===== src/rtl/cc_bus_sequencer.sv =====
// Master-side sequencer for a shared parallel bus driving a CC_Bidir pin block.
// Optional wait-pin support is enabled by defining CC_BUS_WAIT_PIN_EN.
module cc_bus_sequencer #(
    parameter int ADDR_WIDTH  = 16,
    parameter int DATA_WIDTH  = 8,
    parameter int WAIT_CYCLES = 2,
    parameter int TURNAROUND  = 1
) (
    input  logic                  clk,
    input  logic                  reset,
    input  logic                  req,
    input  logic                  wr,
    input  logic [ADDR_WIDTH-1:0] addr,
    input  logic [DATA_WIDTH-1:0] wdata,
    output logic                  ready,
    output logic                  done,
    output logic [DATA_WIDTH-1:0] rdata,
    output logic [ADDR_WIDTH-1:0] bus_addr,
    output logic                  bus_cs_n,
    output logic                  bus_rd_n,
    output logic                  bus_wr_n,
    output logic                  bus_sel_in,
    output logic [DATA_WIDTH-1:0] bus_out,
    input  logic [DATA_WIDTH-1:0] bus_in
`ifdef CC_BUS_WAIT_PIN_EN
    ,
    input  logic                  bus_wait
`endif
);

    typedef enum logic [2:0] {
        ST_IDLE   = 3'd0,
        ST_SETUP  = 3'd1,
        ST_ACCESS = 3'd2,
        ST_HOLD   = 3'd3,
        ST_TURN   = 3'd4
    } state_t;

    localparam logic [7:0] WAIT_LAST = 8'(WAIT_CYCLES);
    localparam logic [7:0] TURN_LAST = (TURNAROUND > 0) ? 8'(TURNAROUND - 1) : 8'd0;

    state_t                  state_r;
    state_t                  state_s;
    logic [7:0]              cnt_r;
    logic [7:0]              cnt_s;
    logic [7:0]              cnt_adv_s;
    logic                    op_wr_r;
    logic                    op_wr_s;
    logic                    wait_s;
    logic                    busy_s;
    logic                    ready_s;
    logic                    done_s;
    logic [DATA_WIDTH-1:0]   rdata_s;
    logic [ADDR_WIDTH-1:0]   bus_addr_s;
    logic                    bus_cs_n_s;
    logic                    bus_rd_n_s;
    logic                    bus_wr_n_s;
    logic                    bus_sel_in_s;
    logic [DATA_WIDTH-1:0]   bus_out_s;

`ifdef CC_BUS_WAIT_PIN_EN
    assign wait_s = bus_wait;
`else
    assign wait_s = 1'b0;
`endif

    // Next-state, counter and next-output computation; outputs are decoded from the next state
    always_comb begin
        state_s    = state_r;
        cnt_adv_s  = cnt_r;
        op_wr_s    = op_wr_r;
        rdata_s    = rdata;
        bus_addr_s = bus_addr;
        bus_out_s  = bus_out;

        case (state_r)
            ST_IDLE: begin
                if (req) begin
                    state_s    = ST_SETUP;
                    op_wr_s    = wr;
                    bus_addr_s = addr;
                    if (wr) begin
                        bus_out_s = wdata;
                    end else begin
                        bus_out_s = bus_out;
                    end
                end else begin
                    state_s = ST_IDLE;
                end
            end
            ST_SETUP: begin
                state_s = ST_ACCESS;
            end
            ST_ACCESS: begin
                // The counter saturates at WAIT_LAST so an external wait can stretch the strobe
                if ((cnt_r == WAIT_LAST) && !wait_s) begin
                    state_s = ST_HOLD;
                    if (!op_wr_r) begin
                        rdata_s = bus_in;
                    end else begin
                        rdata_s = rdata;
                    end
                end else begin
                    state_s = ST_ACCESS;
                    if (cnt_r == WAIT_LAST) begin
                        cnt_adv_s = cnt_r;
                    end else begin
                        cnt_adv_s = cnt_r + 8'd1;
                    end
                end
            end
            ST_HOLD: begin
                if (TURNAROUND == 0) begin
                    state_s = ST_IDLE;
                end else begin
                    state_s = ST_TURN;
                end
            end
            ST_TURN: begin
                if (cnt_r == TURN_LAST) begin
                    state_s = ST_IDLE;
                end else begin
                    state_s   = ST_TURN;
                    cnt_adv_s = cnt_r + 8'd1;
                end
            end
            default: begin
                state_s = ST_IDLE;
            end
        endcase

        if (state_s != state_r) begin
            cnt_s = 8'd0;
        end else begin
            cnt_s = cnt_adv_s;
        end

        busy_s       = (state_s == ST_SETUP) || (state_s == ST_ACCESS) || (state_s == ST_HOLD);
        ready_s      = (state_s == ST_IDLE);
        done_s       = (state_s == ST_HOLD);
        bus_cs_n_s   = !busy_s;
        bus_rd_n_s   = !((state_s == ST_ACCESS) && !op_wr_s);
        bus_wr_n_s   = !((state_s == ST_ACCESS) && op_wr_s);
        // The FPGA drives the data pins only while a write owns the bus
        bus_sel_in_s = !(busy_s && op_wr_s);
    end

    // State, counter and registered bus outputs; reset releases the bus immediately
    always_ff @(posedge clk or posedge reset) begin
        if (reset) begin
            state_r    <= ST_IDLE;
            cnt_r      <= 8'd0;
            op_wr_r    <= 1'b0;
            ready      <= 1'b1;
            done       <= 1'b0;
            rdata      <= '0;
            bus_addr   <= '0;
            bus_cs_n   <= 1'b1;
            bus_rd_n   <= 1'b1;
            bus_wr_n   <= 1'b1;
            bus_sel_in <= 1'b1;
            bus_out    <= '0;
        end else begin
            state_r    <= state_s;
            cnt_r      <= cnt_s;
            op_wr_r    <= op_wr_s;
            ready      <= ready_s;
            done       <= done_s;
            rdata      <= rdata_s;
            bus_addr   <= bus_addr_s;
            bus_cs_n   <= bus_cs_n_s;
            bus_rd_n   <= bus_rd_n_s;
            bus_wr_n   <= bus_wr_n_s;
            bus_sel_in <= bus_sel_in_s;
            bus_out    <= bus_out_s;
        end
    end

endmodule


===== config.mk =====
export PLATFORM = ihp-sg13g2
export DESIGN_NAME = cc_bus_sequencer
export DESIGN_NICKNAME = d
export VERILOG_FILES = /design/src/rtl/cc_bus_sequencer.sv
export SDC_FILE = /design/constraint.sdc
export NUM_CORES = 1
export LEC_CHECK = 0
export BUFFER_PORTS_ARGS = -buffer_cell sg13g2_buf_2
export CORE_MARGIN = 22
export CORE_UTILIZATION = 40
export CTS_CLUSTER_DIAMETER = 200
export DETAILED_ROUTE_END_ITERATION = 10
export GPL_ROUTABILITY_DRIVEN = 0
export HOLD_SLACK_MARGIN = 0.06
export PLACE_DENSITY = 0.63
export SLEW_MARGIN = 20
export SYNTH_ARGS = -nofsm -noshare
export SYNTH_HDL_FRONTEND = slang
export SYNTH_SLANG_ARGS = --single-unit

===== constraint.sdc =====
create_clock -name clk -period 3.1 [get_ports clk]
set_input_delay 0.31 -clock clk [delete_from_list [all_inputs] [get_ports clk]]
set_output_delay 0.31 -clock clk [all_outputs]
set_load 0.02 [all_outputs]

# == Word level (Yosys, flattened, before mapping) ==
# Cells that the tools add are included.
# op_classes
n_addsub,1
n_eq_ne,11
mux,10
n_bitwise,1
reduce_logical,18
# ops
operator,count
two-way mux 8 bit,3
one-hot mux 8 bit (2 select lines),1
one-hot mux 3 bit (5 select lines),1
"== test 3 x 2 -> 1 bit, second input constant",4
AND reduction 3 bit,3
"adder 8 x 1 -> 8 bit, second input constant",1
"== test 8 x 2 -> 1 bit, second input constant",1
logical NOT 8 bit,1
"== test 3 x 1 -> 1 bit, second input constant",2
logical NOT 3 bit,2
"inequality test 3 bit, second input constant",2
logical NOT 1 bit,5
two-way mux 1 bit,4
"== test 3 bit, second input constant",1
logical AND 1 bit,3
two-way mux 3 bit,1
inequality test 3 bit,1
nonzero test 3 bit,1
logical OR 1 bit,2
AND reduction 2 bit,1
NOT 1 bit,1
# word_totals
regBits,50
out_inout_bits,38
word_cells,53

# == Depth between registers and ports, before layout ==
# Gate-level depths: netlist (run 1).
# depth
depth_word,8
depth_mapped,6
ltp_nobuf,5

# == Least setup slack after synthesis (run 1) ==
# No wires, ideal clock.
# synth_path
path_kind,flip-flop to flip-flop
startpoint,register state_r[2]
endpoint,register rdata[0]
setup_ns,0.122
arrival_time_ns,1.018
slack_ns,1.960
path_stages_with_launch,6
path_buffers,1
synth_period_minus_slack_ns,1.140
cell_sequence,dfrbpq_1 buf_16 nand2b_2 or4_1 nor3_2 mux2_1
# synth_via
elab_chain_cells,2
# synth_lines
element,line,rtl
"start, declared",42,state_t state_r;
"start signal, assigned",164,state_r <= state_s;
== test 3 x 2 -> 1 bit,76,case (state_r)
AND reduction 3 bit (no source line),n/a,
"end signal, assigned",169,rdata <= rdata_s;
"end, declared",17,"output logic [DATA_WIDTH-1:0] rdata,"
# No other way between the ends.
# A chain may end at the register's enable or synchronous reset.

# == Final worst setup path (run 1) ==
# layout_path
startpoint,register cnt_r[2]
endpoint,register rdata[1]
# layout_via
elab_chain_cells,2
# layout_lines
element,line,rtl
"start, declared",44,logic [7:0] cnt_r;
"start signal, assigned",165,cnt_r <= cnt_s;
== test 8 x 2 -> 1 bit,96,if ((cnt_r == WAIT_LAST) && !wait_s) begin
AND reduction 3 bit (no source line),n/a,
# No other way between the ends.

==> results_dict.tcl, run 1 <==
set metrics [dict create \
    endpoint_kind "register" \
    grt_pass1_vias 1668 \
    groute.usage.overall_pct 5.08 \
    grt_overflow 0 \
    syn_area_per_cell_um2 23.1 \
    cts.sinks 50 \
    netlist_area_um2 3900 \
    worst_hold_path_type "in -> reg" \
    cp_max_fo 8 \
    die_area_um2 20400 \
    hpwlAfterDp_um 5840 \
    hold_viol 0 \
    leakage_uw 0.311 \
    startpoint_type "register" \
    clk_latency_ns 0.23 \
    yosys_warnings 1 \
    io_buffers 73 \
    wl_metal2_um 3710 \
    period_minus_slack_ns 1.26 \
    synth_cell_type_count 28 \
    finalPower_uw 2330 \
    htreeDepth 3 \
    clock_path_buffers 2 \
    num_vias 1505 \
    fillerInstances 530 \
    fin_crit_sh_pct 40.5 \
    dr.pass1.iters 4 \
    cts_inserted_buffers 9 \
    num_antenna_cells 0 \
    report.final.slew_viol_count 0 \
    ir_drop_v 0.00322 \
    syn-instance-count 169 \
    taps 0 \
    route.detailed.drc 0 \
    layout-drive-gt1-share_pct 32.6 \
    r2r_slack_ns 1.84 \
    start_util_pct 42.0 \
    via_per_inst 5.70 \
    power_density_nw_per_um2 492 \
    reg2reg_to "rdata[1]" \
    clock.fmax_mhz 796 \
    endpoint "rdata[1]" \
    tightestPinTransition_ns 0.372 \
    slew_headroom_pct 85.2 \
    clock-root-buffer "buf_4" \
    wl_metal3_um 3540 \
    synthToLayoutAreaGrowth_pct 21.2 \
    arrival_ns 1.37 \
    nets 296 \
    ys_seq_area_share_pct 62.8 \
    totalWireLength_um 7280 \
    status "completed" \
    r2r_cells 4 \
    postRouteAntennaNets 0 \
    wl_per_cell_um 27.6 \
    drt_iter0_markers 73 \
    die-width_um 143 \
    r2r-start "cnt_r[2]" \
    placementRows 25 \
    grt_pass1_wl_um 11100 \
    finalSetupViolCount 0 \
    rsz0062_at_grt "false" \
    dpl_cell_area_um2 4570 \
    io_pins 74 \
    path_clk_slew_ns 0.05 \
    regArea_um2 2450 \
    worstPathRequired_ns 3.22 \
    synth_nets 205 \
    grt_antenna_before_repair 0 \
    core_area_um2 9300 \
    cts_tree "built" \
    route.metal4.wl_um 25 \
    die_y_um 143 \
    cts_resized 0 \
    cts_setup_buffers 0 \
    fin_worst_skew_ns 0.00462 \
    grt_start_max_net_pins 9 \
    max_cap_viol_count 0 \
    crit_type "reg -> reg" \
    whs_path_depth 2 \
    final_cell_area_um2 4730 \
    synth_seq_cells 50 \
    multi_input_area_um2 1280 \
    final.setup.tns_ns 0 \
    fanout_violations 0 \
    cp-startpoint "cnt_r[2]" \
    cts_hold_buf 0 \
    final_util_pct 50.9 \
]
-- cell usage after synthesis, drive strengths merged --
library cell,number,area (um2)
nand2,10,76.2
nor2,5,36.3
or4,2,29.0
o21ai,4,36.3
nor3,7,70.8
dfrbpq,50,2450
inv,13,70.8
buf,7,98.0
xnor2,3,43.5
a221oi,2,29.0
xor2,5,72.6
mux2,32,581
nand3,5,45.4
a21oi,1,9.07
and3,1,12.7
nand4,1,10.9
nor4,7,87.1
and2,7,63.5
a21o,1,12.7
a22oi,2,21.7
and4,1,14.5
nand2b,3,32.7
-- worst max-delay path, cell delays in order (launching register included) --
cell and delay, ns:
dfrbpq_1 0.21, nor4_2 0.25, nand2_2 0.10, nor3_2 0.33, mux2_1 0.24
-- layout make-up --
type	instances	share of cell area (%)
Clock buffer	9	2.76
Clock inverter	6	0.690
Inverter	13	1.50
Multi-Input combinational cell	99	27.1
Sequential cell	50	51.8
Timing Repair Buffer	87	16.1
-- worst min-delay path by stage --
stage,start,endpoint,slack [ns]
3_3_place_gp,rdata[4],rdata[4],0.31
3_5_place_dp,rdata[6],rdata[6],0.31
4_1_cts,addr[7],bus_addr[7],0.26
6_report,addr[1],bus_addr[1],0.26
2_1_floorplan,op_wr_r,bus_rd_n,0.27
5_1_grt,addr[1],bus_addr[1],0.24
-- per-stage QoR --
step / hold slack, ns / worst slack, ns / instances
finish: 0.264 / 1.84 / 264
global route: 0.237 / 1.72 / 264
CTS: 0.257 / 1.83 / 264
detailed placement: 0.309 / 1.85 / 249
global placement: 0.309 / 1.87 / 249
floorplan: 0.274 / 1.71 / 169
-- cell families (layout without fill, tap and decap cells) --
kind of cell	Yosys count	after routing	share of synthesized area (%)
AO/OA/AOI/OAI	10	10	2.79
XOR/XNOR	8	8	2.98
buffers and inverters	20	115	4.32
flip-flops	50	50	62.8
multiplexers	32	32	14.9
AND/OR/NAND/NOR	49	49	12.3
-- registers in the layout, indices dropped and copies added, names as in the netlist --
register / cells
bus_rd_n: 1
bus_cs_n: 1
op_wr_r: 1
done: 1
ready: 1
state_r: 3
bus_sel_in: 1
cnt_r: 8
bus_out: 8
bus_wr_n: 1
bus_addr: 16
rdata: 8
-- where the power goes --
part           switching, uW  internal [uW]  total, uW
registers               91.8           1250       1340
logic                    390            341        732
clock network            141            113        254
-- cell usage in the layout, fill, tap and decap left out --
master and instances:
inv_1 19, xor2_1 5, a21oi_1 1, and3_1 1
nand3_1 5, buf_2 73, buf_4 9, a21o_1 1
xnor2_1 3, dfrbpq_1 50, or4_1 2, mux2_1 32
nand2b_2 1, nand2_2 1, a22oi_1 2, nand4_1 1
nor4_1 6, nand2_1 9, o21ai_1 4, and4_1 1
nor2_1 5, nor3_2 1, and2_1 7, buf_1 14
nand2b_1 2, nor3_1 6, nor4_2 1, a221oi_1 2
-- per-layer routing --
layer | global-route usage [%] | vias to the layer above | part of all wire [%]
Metal4 | 0 | 0 | 0.34
Metal5 | 0 | - | 0
Metal3 | 8.86 | 8 | 49
Metal2 | 11.8 | 683 | 51
Metal1 | - | 814 | -
(Power assumes the default switching activity.)
==> run 2, diff against run 1 <==
- PLACE_DENSITY: 0.63 -> 0.65
- clock period: 3.1 -> 1.1 ns (I/O delays scaled with it)
==> run 2 against run 1 <==
Worst hold slack got worse by 0.17 ns; first-iteration DRC count rose by 4.1%; setup slack got worse by 1.8 ns; critical path depth rose by 1; non-clock buffer count rose by 46; combinational power rose to 3.1 times the previous value; wire length rose by 13%; sequential power rose to 2.8 times the previous value; clock power rose to 2.8 times the previous value; via count rose by 13%; global-route usage rose by 0.15 points.
==> results_dict.tcl, run 2 (synthesis results as in run 1) <==
set metrics [dict create \
    pre_cts_slack_ns 0.00981 \
    start_util_pct 42.0 \
    nets 342 \
    fanout_violations 0 \
    max_cap_viol_count 0 \
    power.switching_uw 1830 \
    max_stage_delay_ns 0.23 \
    cts.sinks 50 \
    worst_hold_path_type "in -> reg" \
    grt_start_max_net_pins 9 \
    synthToLayoutAreaGrowth_pct 39.1 \
    slowest_stage "nor4_1" \
    fin_worst_skew_ns 0.00504 \
    report.final.slew_viol_count 0 \
    grt_pass1_vias 1763 \
    crit_cells 5 \
    period_minus_slack_ns 1.05 \
    cts_inserted_buffers 9 \
    r2r_slack_ns 0.05 \
    die_area_um2 20400 \
    die-width_um 143 \
    critical-path-top-delay-family "simple AND/OR/NAND/NOR gates" \
    critPathBufInv 1 \
    htreeDepth 3 \
    largest_reg_flops 16 \
    worst_slack_ns 0.0485 \
    worstPathRequired_ns 1.22 \
    dr.pass1.iters 4 \
    totalWireLength_um 8230 \
    layout-drive-gt1-share_pct 32.6 \
    leakage_uw 0.284 \
    clock-root-buffer "buf_4" \
    p_clk_share_pct 10.4 \
    hold_viol 0 \
    regMostFlops "bus_addr" \
    p_comb_share_pct 33.7 \
    endpoint "cnt_r[5]" \
    fin_cells 310 \
    groute.usage.overall_pct 5.22 \
    crit_type "reg -> reg" \
    power.share.sequential_pct 55.9 \
    tightestPinTransition_ns 0.265 \
    path_clk_slew_ns 0.05 \
    core_area_um2 9300 \
    taps 0 \
    io_buffers 73 \
    power_density_nw_per_um2 1250 \
    p_sw_share_pct 26.9 \
    fin_crit_sh_pct 95.6 \
    io_pins 74 \
    startpoint_type "register" \
    mostFrequentLayoutCell "buf_2" \
    ir_drop_v 0.00822 \
    status "completed" \
    route.detailed.drc 0 \
    clock.fmax_mhz 951 \
    via_per_inst 5.49 \
    wl_per_cell_um 26.5 \
    grt_pass1_wl_um 11400 \
    grt_antenna_before_repair 0 \
    cp-startpoint "state_r[2]" \
    placementRows 25 \
    arrival_ns 1.17 \
    finalSetupViolCount 0 \
    final_util_pct 58.4 \
    die_y_um 143 \
    num_antenna_cells 0 \
    postRouteAntennaNets 0 \
    dpl.cell_count 262 \
    clock_path_buffers 2 \
    grt_overflow 0 \
    reg2reg_to "cnt_r[5]" \
    r2r-start "state_r[2]" \
    drt_iter0_markers 76 \
    r2r_cells 5 \
    num_vias 1701 \
    crit_chain "nand2b_2, nor4_1, a221oi_1, buf_2, and2_1" \
    endpoint_kind "register" \
    slew_headroom_pct 89.4 \
    clk_latency_ns 0.23 \
    p_int_uw 4970 \
    cp_max_fo 7 \
    final_cell_mix "buf_2 (77), dfrbpq_1 (49), mux2_1 (32)" \
    hpwlAfterDp_um 6120 \
    cts_tree "built" \
]
[run 2: cell count changes in the layout (fill, tap and decap cells not counted), sizes merged]
cell and delta:
dlygate4sd3 +31, buf +15
[run 2: worst min path at each step]
stage / from / to / cells past startpoint
after global placement: bus_in[4] / rdata[4] / 2
final: addr[9] / bus_addr[9] / 2
after floorplan: bus_in[0] / rdata[0] / 1
after CTS: addr[10] / bus_addr[10] / 2
after detailed placement: wdata[6] / bus_out[6] / 2
after global routing: addr[9] / bus_addr[9] / 2
[run 2: what timing repair did]
action | CTS | global route
resized for setup | 0 | 7
endpoints found under the setup margin | 0 | 20
endpoints found under the hold margin | 5 | 26
setup buffers | 0 | 2
hold buffers | 5 | 26
[run 2: area by class of cell]
class / instances / area [um2]
Multi-Input combinational cell: 99 / 1320
Inverter: 13 / 72.6
Fill cell: 473 / 3870
Clock inverter: 6 / 32.7
Clock buffer: 9 / 131
Sequential cell: 50 / 2450
Timing Repair Buffer: 133 / 1420
[run 2: worst register-to-register path, stage delays in order, from the launching register on]
cell	delay, ns
dfrbpq_2	0.22
nand2b_2	0.14
nor4_1	0.23
a221oi_1	0.15
buf_2	0.13
and2_1	0.08
[run 2: power by group through the flow]
stage	clock network [uW]	logic, uW	registers (uW)
3_3_place_gp	0	2140	3830
2_1_floorplan	0	1070	4080
5_1_grt	801	2470	3850
6_report	709	2290	3800
4_1_cts	732	2190	3800
3_5_place_dp	0	2170	3830
[run 2: stage by stage]
step	hold slack (ns)	total power [uW]	area, um2	setup TNS [ns]
after floorplan	0.239	5150	3910	-0.206
after global routing	0.0748	7120	5430	-0.00871
final	0.0919	6790	5430	0
after detailed placement	0.303	6000	4700	0
after CTS	0.0607	6720	4940	0
after global placement	0.301	5970	4700	0
[run 2: metal layers]
layer	part of all wire [%]	global-route usage (%)	vias to the layer above	wire length, um
Metal2	54	12.7	778	4480
Metal5	0.049	0	-	4
Metal1	-	-	903	-
Metal4	0.85	0	2	70
Metal3	45	8.69	18	3670
==> run 3, diff against run 2 <==
- CORE_UTILIZATION: 40 -> 35
- PLACE_DENSITY: 0.65 -> 0.58
==> run 3 against run 2 <==
Register-to-register slack about the same; combinational power fell by 3%; critical path type unchanged; critical path depth stayed put; worst hold slack lost 0.018 ns; final area shrank 1.3%.
==> results_dict.tcl, run 3 (synthesis results as in run 1) <==
set metrics [dict create \
    p_int_uw 4930 \
    via_per_inst 5.38 \
    worst_hold_path_type "in -> reg" \
    grt_pass1_vias 1765 \
    worstPathRequired_ns 1.21 \
    path_clk_slew_ns 0.05 \
    power.switching_uw 1800 \
    tightestPinTransition_ns 0.245 \
    die_area_um2 22400 \
    largest_reg_flops 16 \
    clock.fmax_mhz 945 \
    wl_metal2_um 4170 \
    drt_iter0_markers 60 \
    cts.sinks 50 \
    clk_latency_ns 0.23 \
    status "completed" \
    max_cap_viol_count 0 \
    pre_cts_slack_ns 0.0182 \
    num_vias 1667 \
    max_stage_delay_ns 0.21 \
    grt_overflow 0 \
    arrival_ns 1.17 \
    crit_chain "nand2b_2, or4_1, nor3_2, buf_2, mux2_1" \
    nets 342 \
    routed.top_layer "Metal4" \
    route.detailed.drc 0 \
    wl_per_cell_um 25.5 \
    fin_worst_skew_ns 0.00492 \
    grt_start_max_net_pins 9 \
    groute.usage.overall_pct 4.73 \
    totalWireLength_um 7900 \
    wl_metal3_um 3660 \
    ir_drop_v 0.0178 \
    p_comb_share_pct 33.0 \
    postRouteAntennaNets 0 \
    slowest_stage "dfrbpq_2" \
    report.final.slew_viol_count 0 \
    die_y_um 150 \
    endpoint_kind "register" \
    start_util_pct 36.4 \
    fin_crit_sh_pct 96.2 \
    p_sw_share_pct 26.8 \
    hpwlAfterDp_um 5950 \
    period_minus_slack_ns 1.06 \
    route.metal4.wl_um 75 \
    dr.pass1.iters 2 \
    power.share.sequential_pct 56.5 \
    cp_max_fo 6 \
    power_density_nw_per_um2 1260 \
    dpl.cell_count 264 \
    rsz0062_at_grt "true" \
    htreeDepth 3 \
    taps 0 \
    mostFrequentLayoutCell "buf_2" \
    die-width_um 150 \
    finalSetupViolCount 0 \
    core_area_um2 10700 \
    final_cell_mix "buf_2 (79), dfrbpq_1 (47), mux2_1 (32)" \
    cts_inserted_buffers 9 \
    regMostFlops "bus_addr" \
    num_antenna_cells 0 \
    crit_type "reg -> reg" \
    fin_cells 310 \
    worst_slack_ns 0.0418 \
    startpoint_type "register" \
    io_pins 74 \
    synthToLayoutAreaGrowth_pct 37.3 \
    clock-root-buffer "buf_4" \
    layout-drive-gt1-share_pct 31.9 \
    grt_antenna_before_repair 0 \
    leakage_uw 0.376 \
    slew_headroom_pct 90.2 \
    hold_viol 0 \
    placementRows 27 \
    cts_tree "built" \
    io_buffers 73 \
    grt_pass1_wl_um 11400 \
    p_clk_share_pct 10.5 \
    fanout_violations 0 \
    clock_path_buffers 2 \
]
==> run 3: worst paths after layout <==
path                             from           to  slack, ns  cells past startpoint
max                        state_r[2]     rdata[4]       0.04                      5
min                           addr[6]  bus_addr[6]       0.07                      2
max reg2reg                state_r[2]     rdata[4]       0.04                      5
min reg2reg                  rdata[5]     rdata[5]       0.32                      1
max in group asynchronous       reset     cnt_r[5]       0.62                      4
min in group asynchronous       reset   bus_sel_in       0.12                      2
==> run 3: final cells by class <==
cell class,instances,area [um2]
Fill cell,591,5370
Timing Repair Buffer,133,1380
Sequential cell,50,2450
Inverter,13,72.6
Clock buffer,9,131
Multi-Input combinational cell,99,1290
Clock inverter,6,32.7
==> run 3: power by group through the flow <==
stage	sequential, uW	clock, uW	combinational [uW]
finish	3810	708	2220
CTS	3800	733	2170
floorplan	4080	0	1070
detailed placement	3830	0	2130
global route	3870	787	2400
global placement	3830	0	2130
==> run 3: what timing repair did <==
| action | 4_1_cts | 5_1_grt |
|---|---|---|
| hold buffers | 14 | 13 |
| setup endpoints to repair | 0 | 12 |
| setup buffers | 0 | 4 |
| endpoints found under the hold margin | 14 | 13 |
| gates resized for setup | 0 | 6 |
==> run 3: critical path, delay by kind of cell (launching register included) <==
kind / cells / cell delay (ns)
AND/OR/NAND/NOR: 3 / 0.45
multiplexers: 1 / 0.16
flip-flops: 1 / 0.21
buffers and inverters: 1 / 0.13
==> run 3: per-layer routing <==
| layer | global-route usage [%] | vias up |
|---|---|---|
| Metal5 | 0 | - |
| Metal1 | - | 905 |
| Metal3 | 8.02 | 6 |
| Metal4 | 0 | 0 |
| Metal2 | 11.3 | 756 |
==> run 3: stage by stage <==
| stage | util [%] | TNS (ns) | total power (uW) | cell area (um2) | hold slack [ns] |
|---|---|---|---|---|---|
| after floorplan | - | -0.206 | 5150 | 3910 | 0.239 |
| after global placement | 43.8 | 0 | 5960 | 4700 | 0.300 |
| after detailed placement | 43.8 | 0 | 5960 | 4700 | 0.300 |
| after CTS | 47.5 | 0 | 6710 | 5090 | 0.0604 |
| after global routing | 49.9 | -0.00691 | 7060 | 5360 | 0.0612 |
| final | 49.9 | 0 | 6730 | 5360 | 0.0734 |
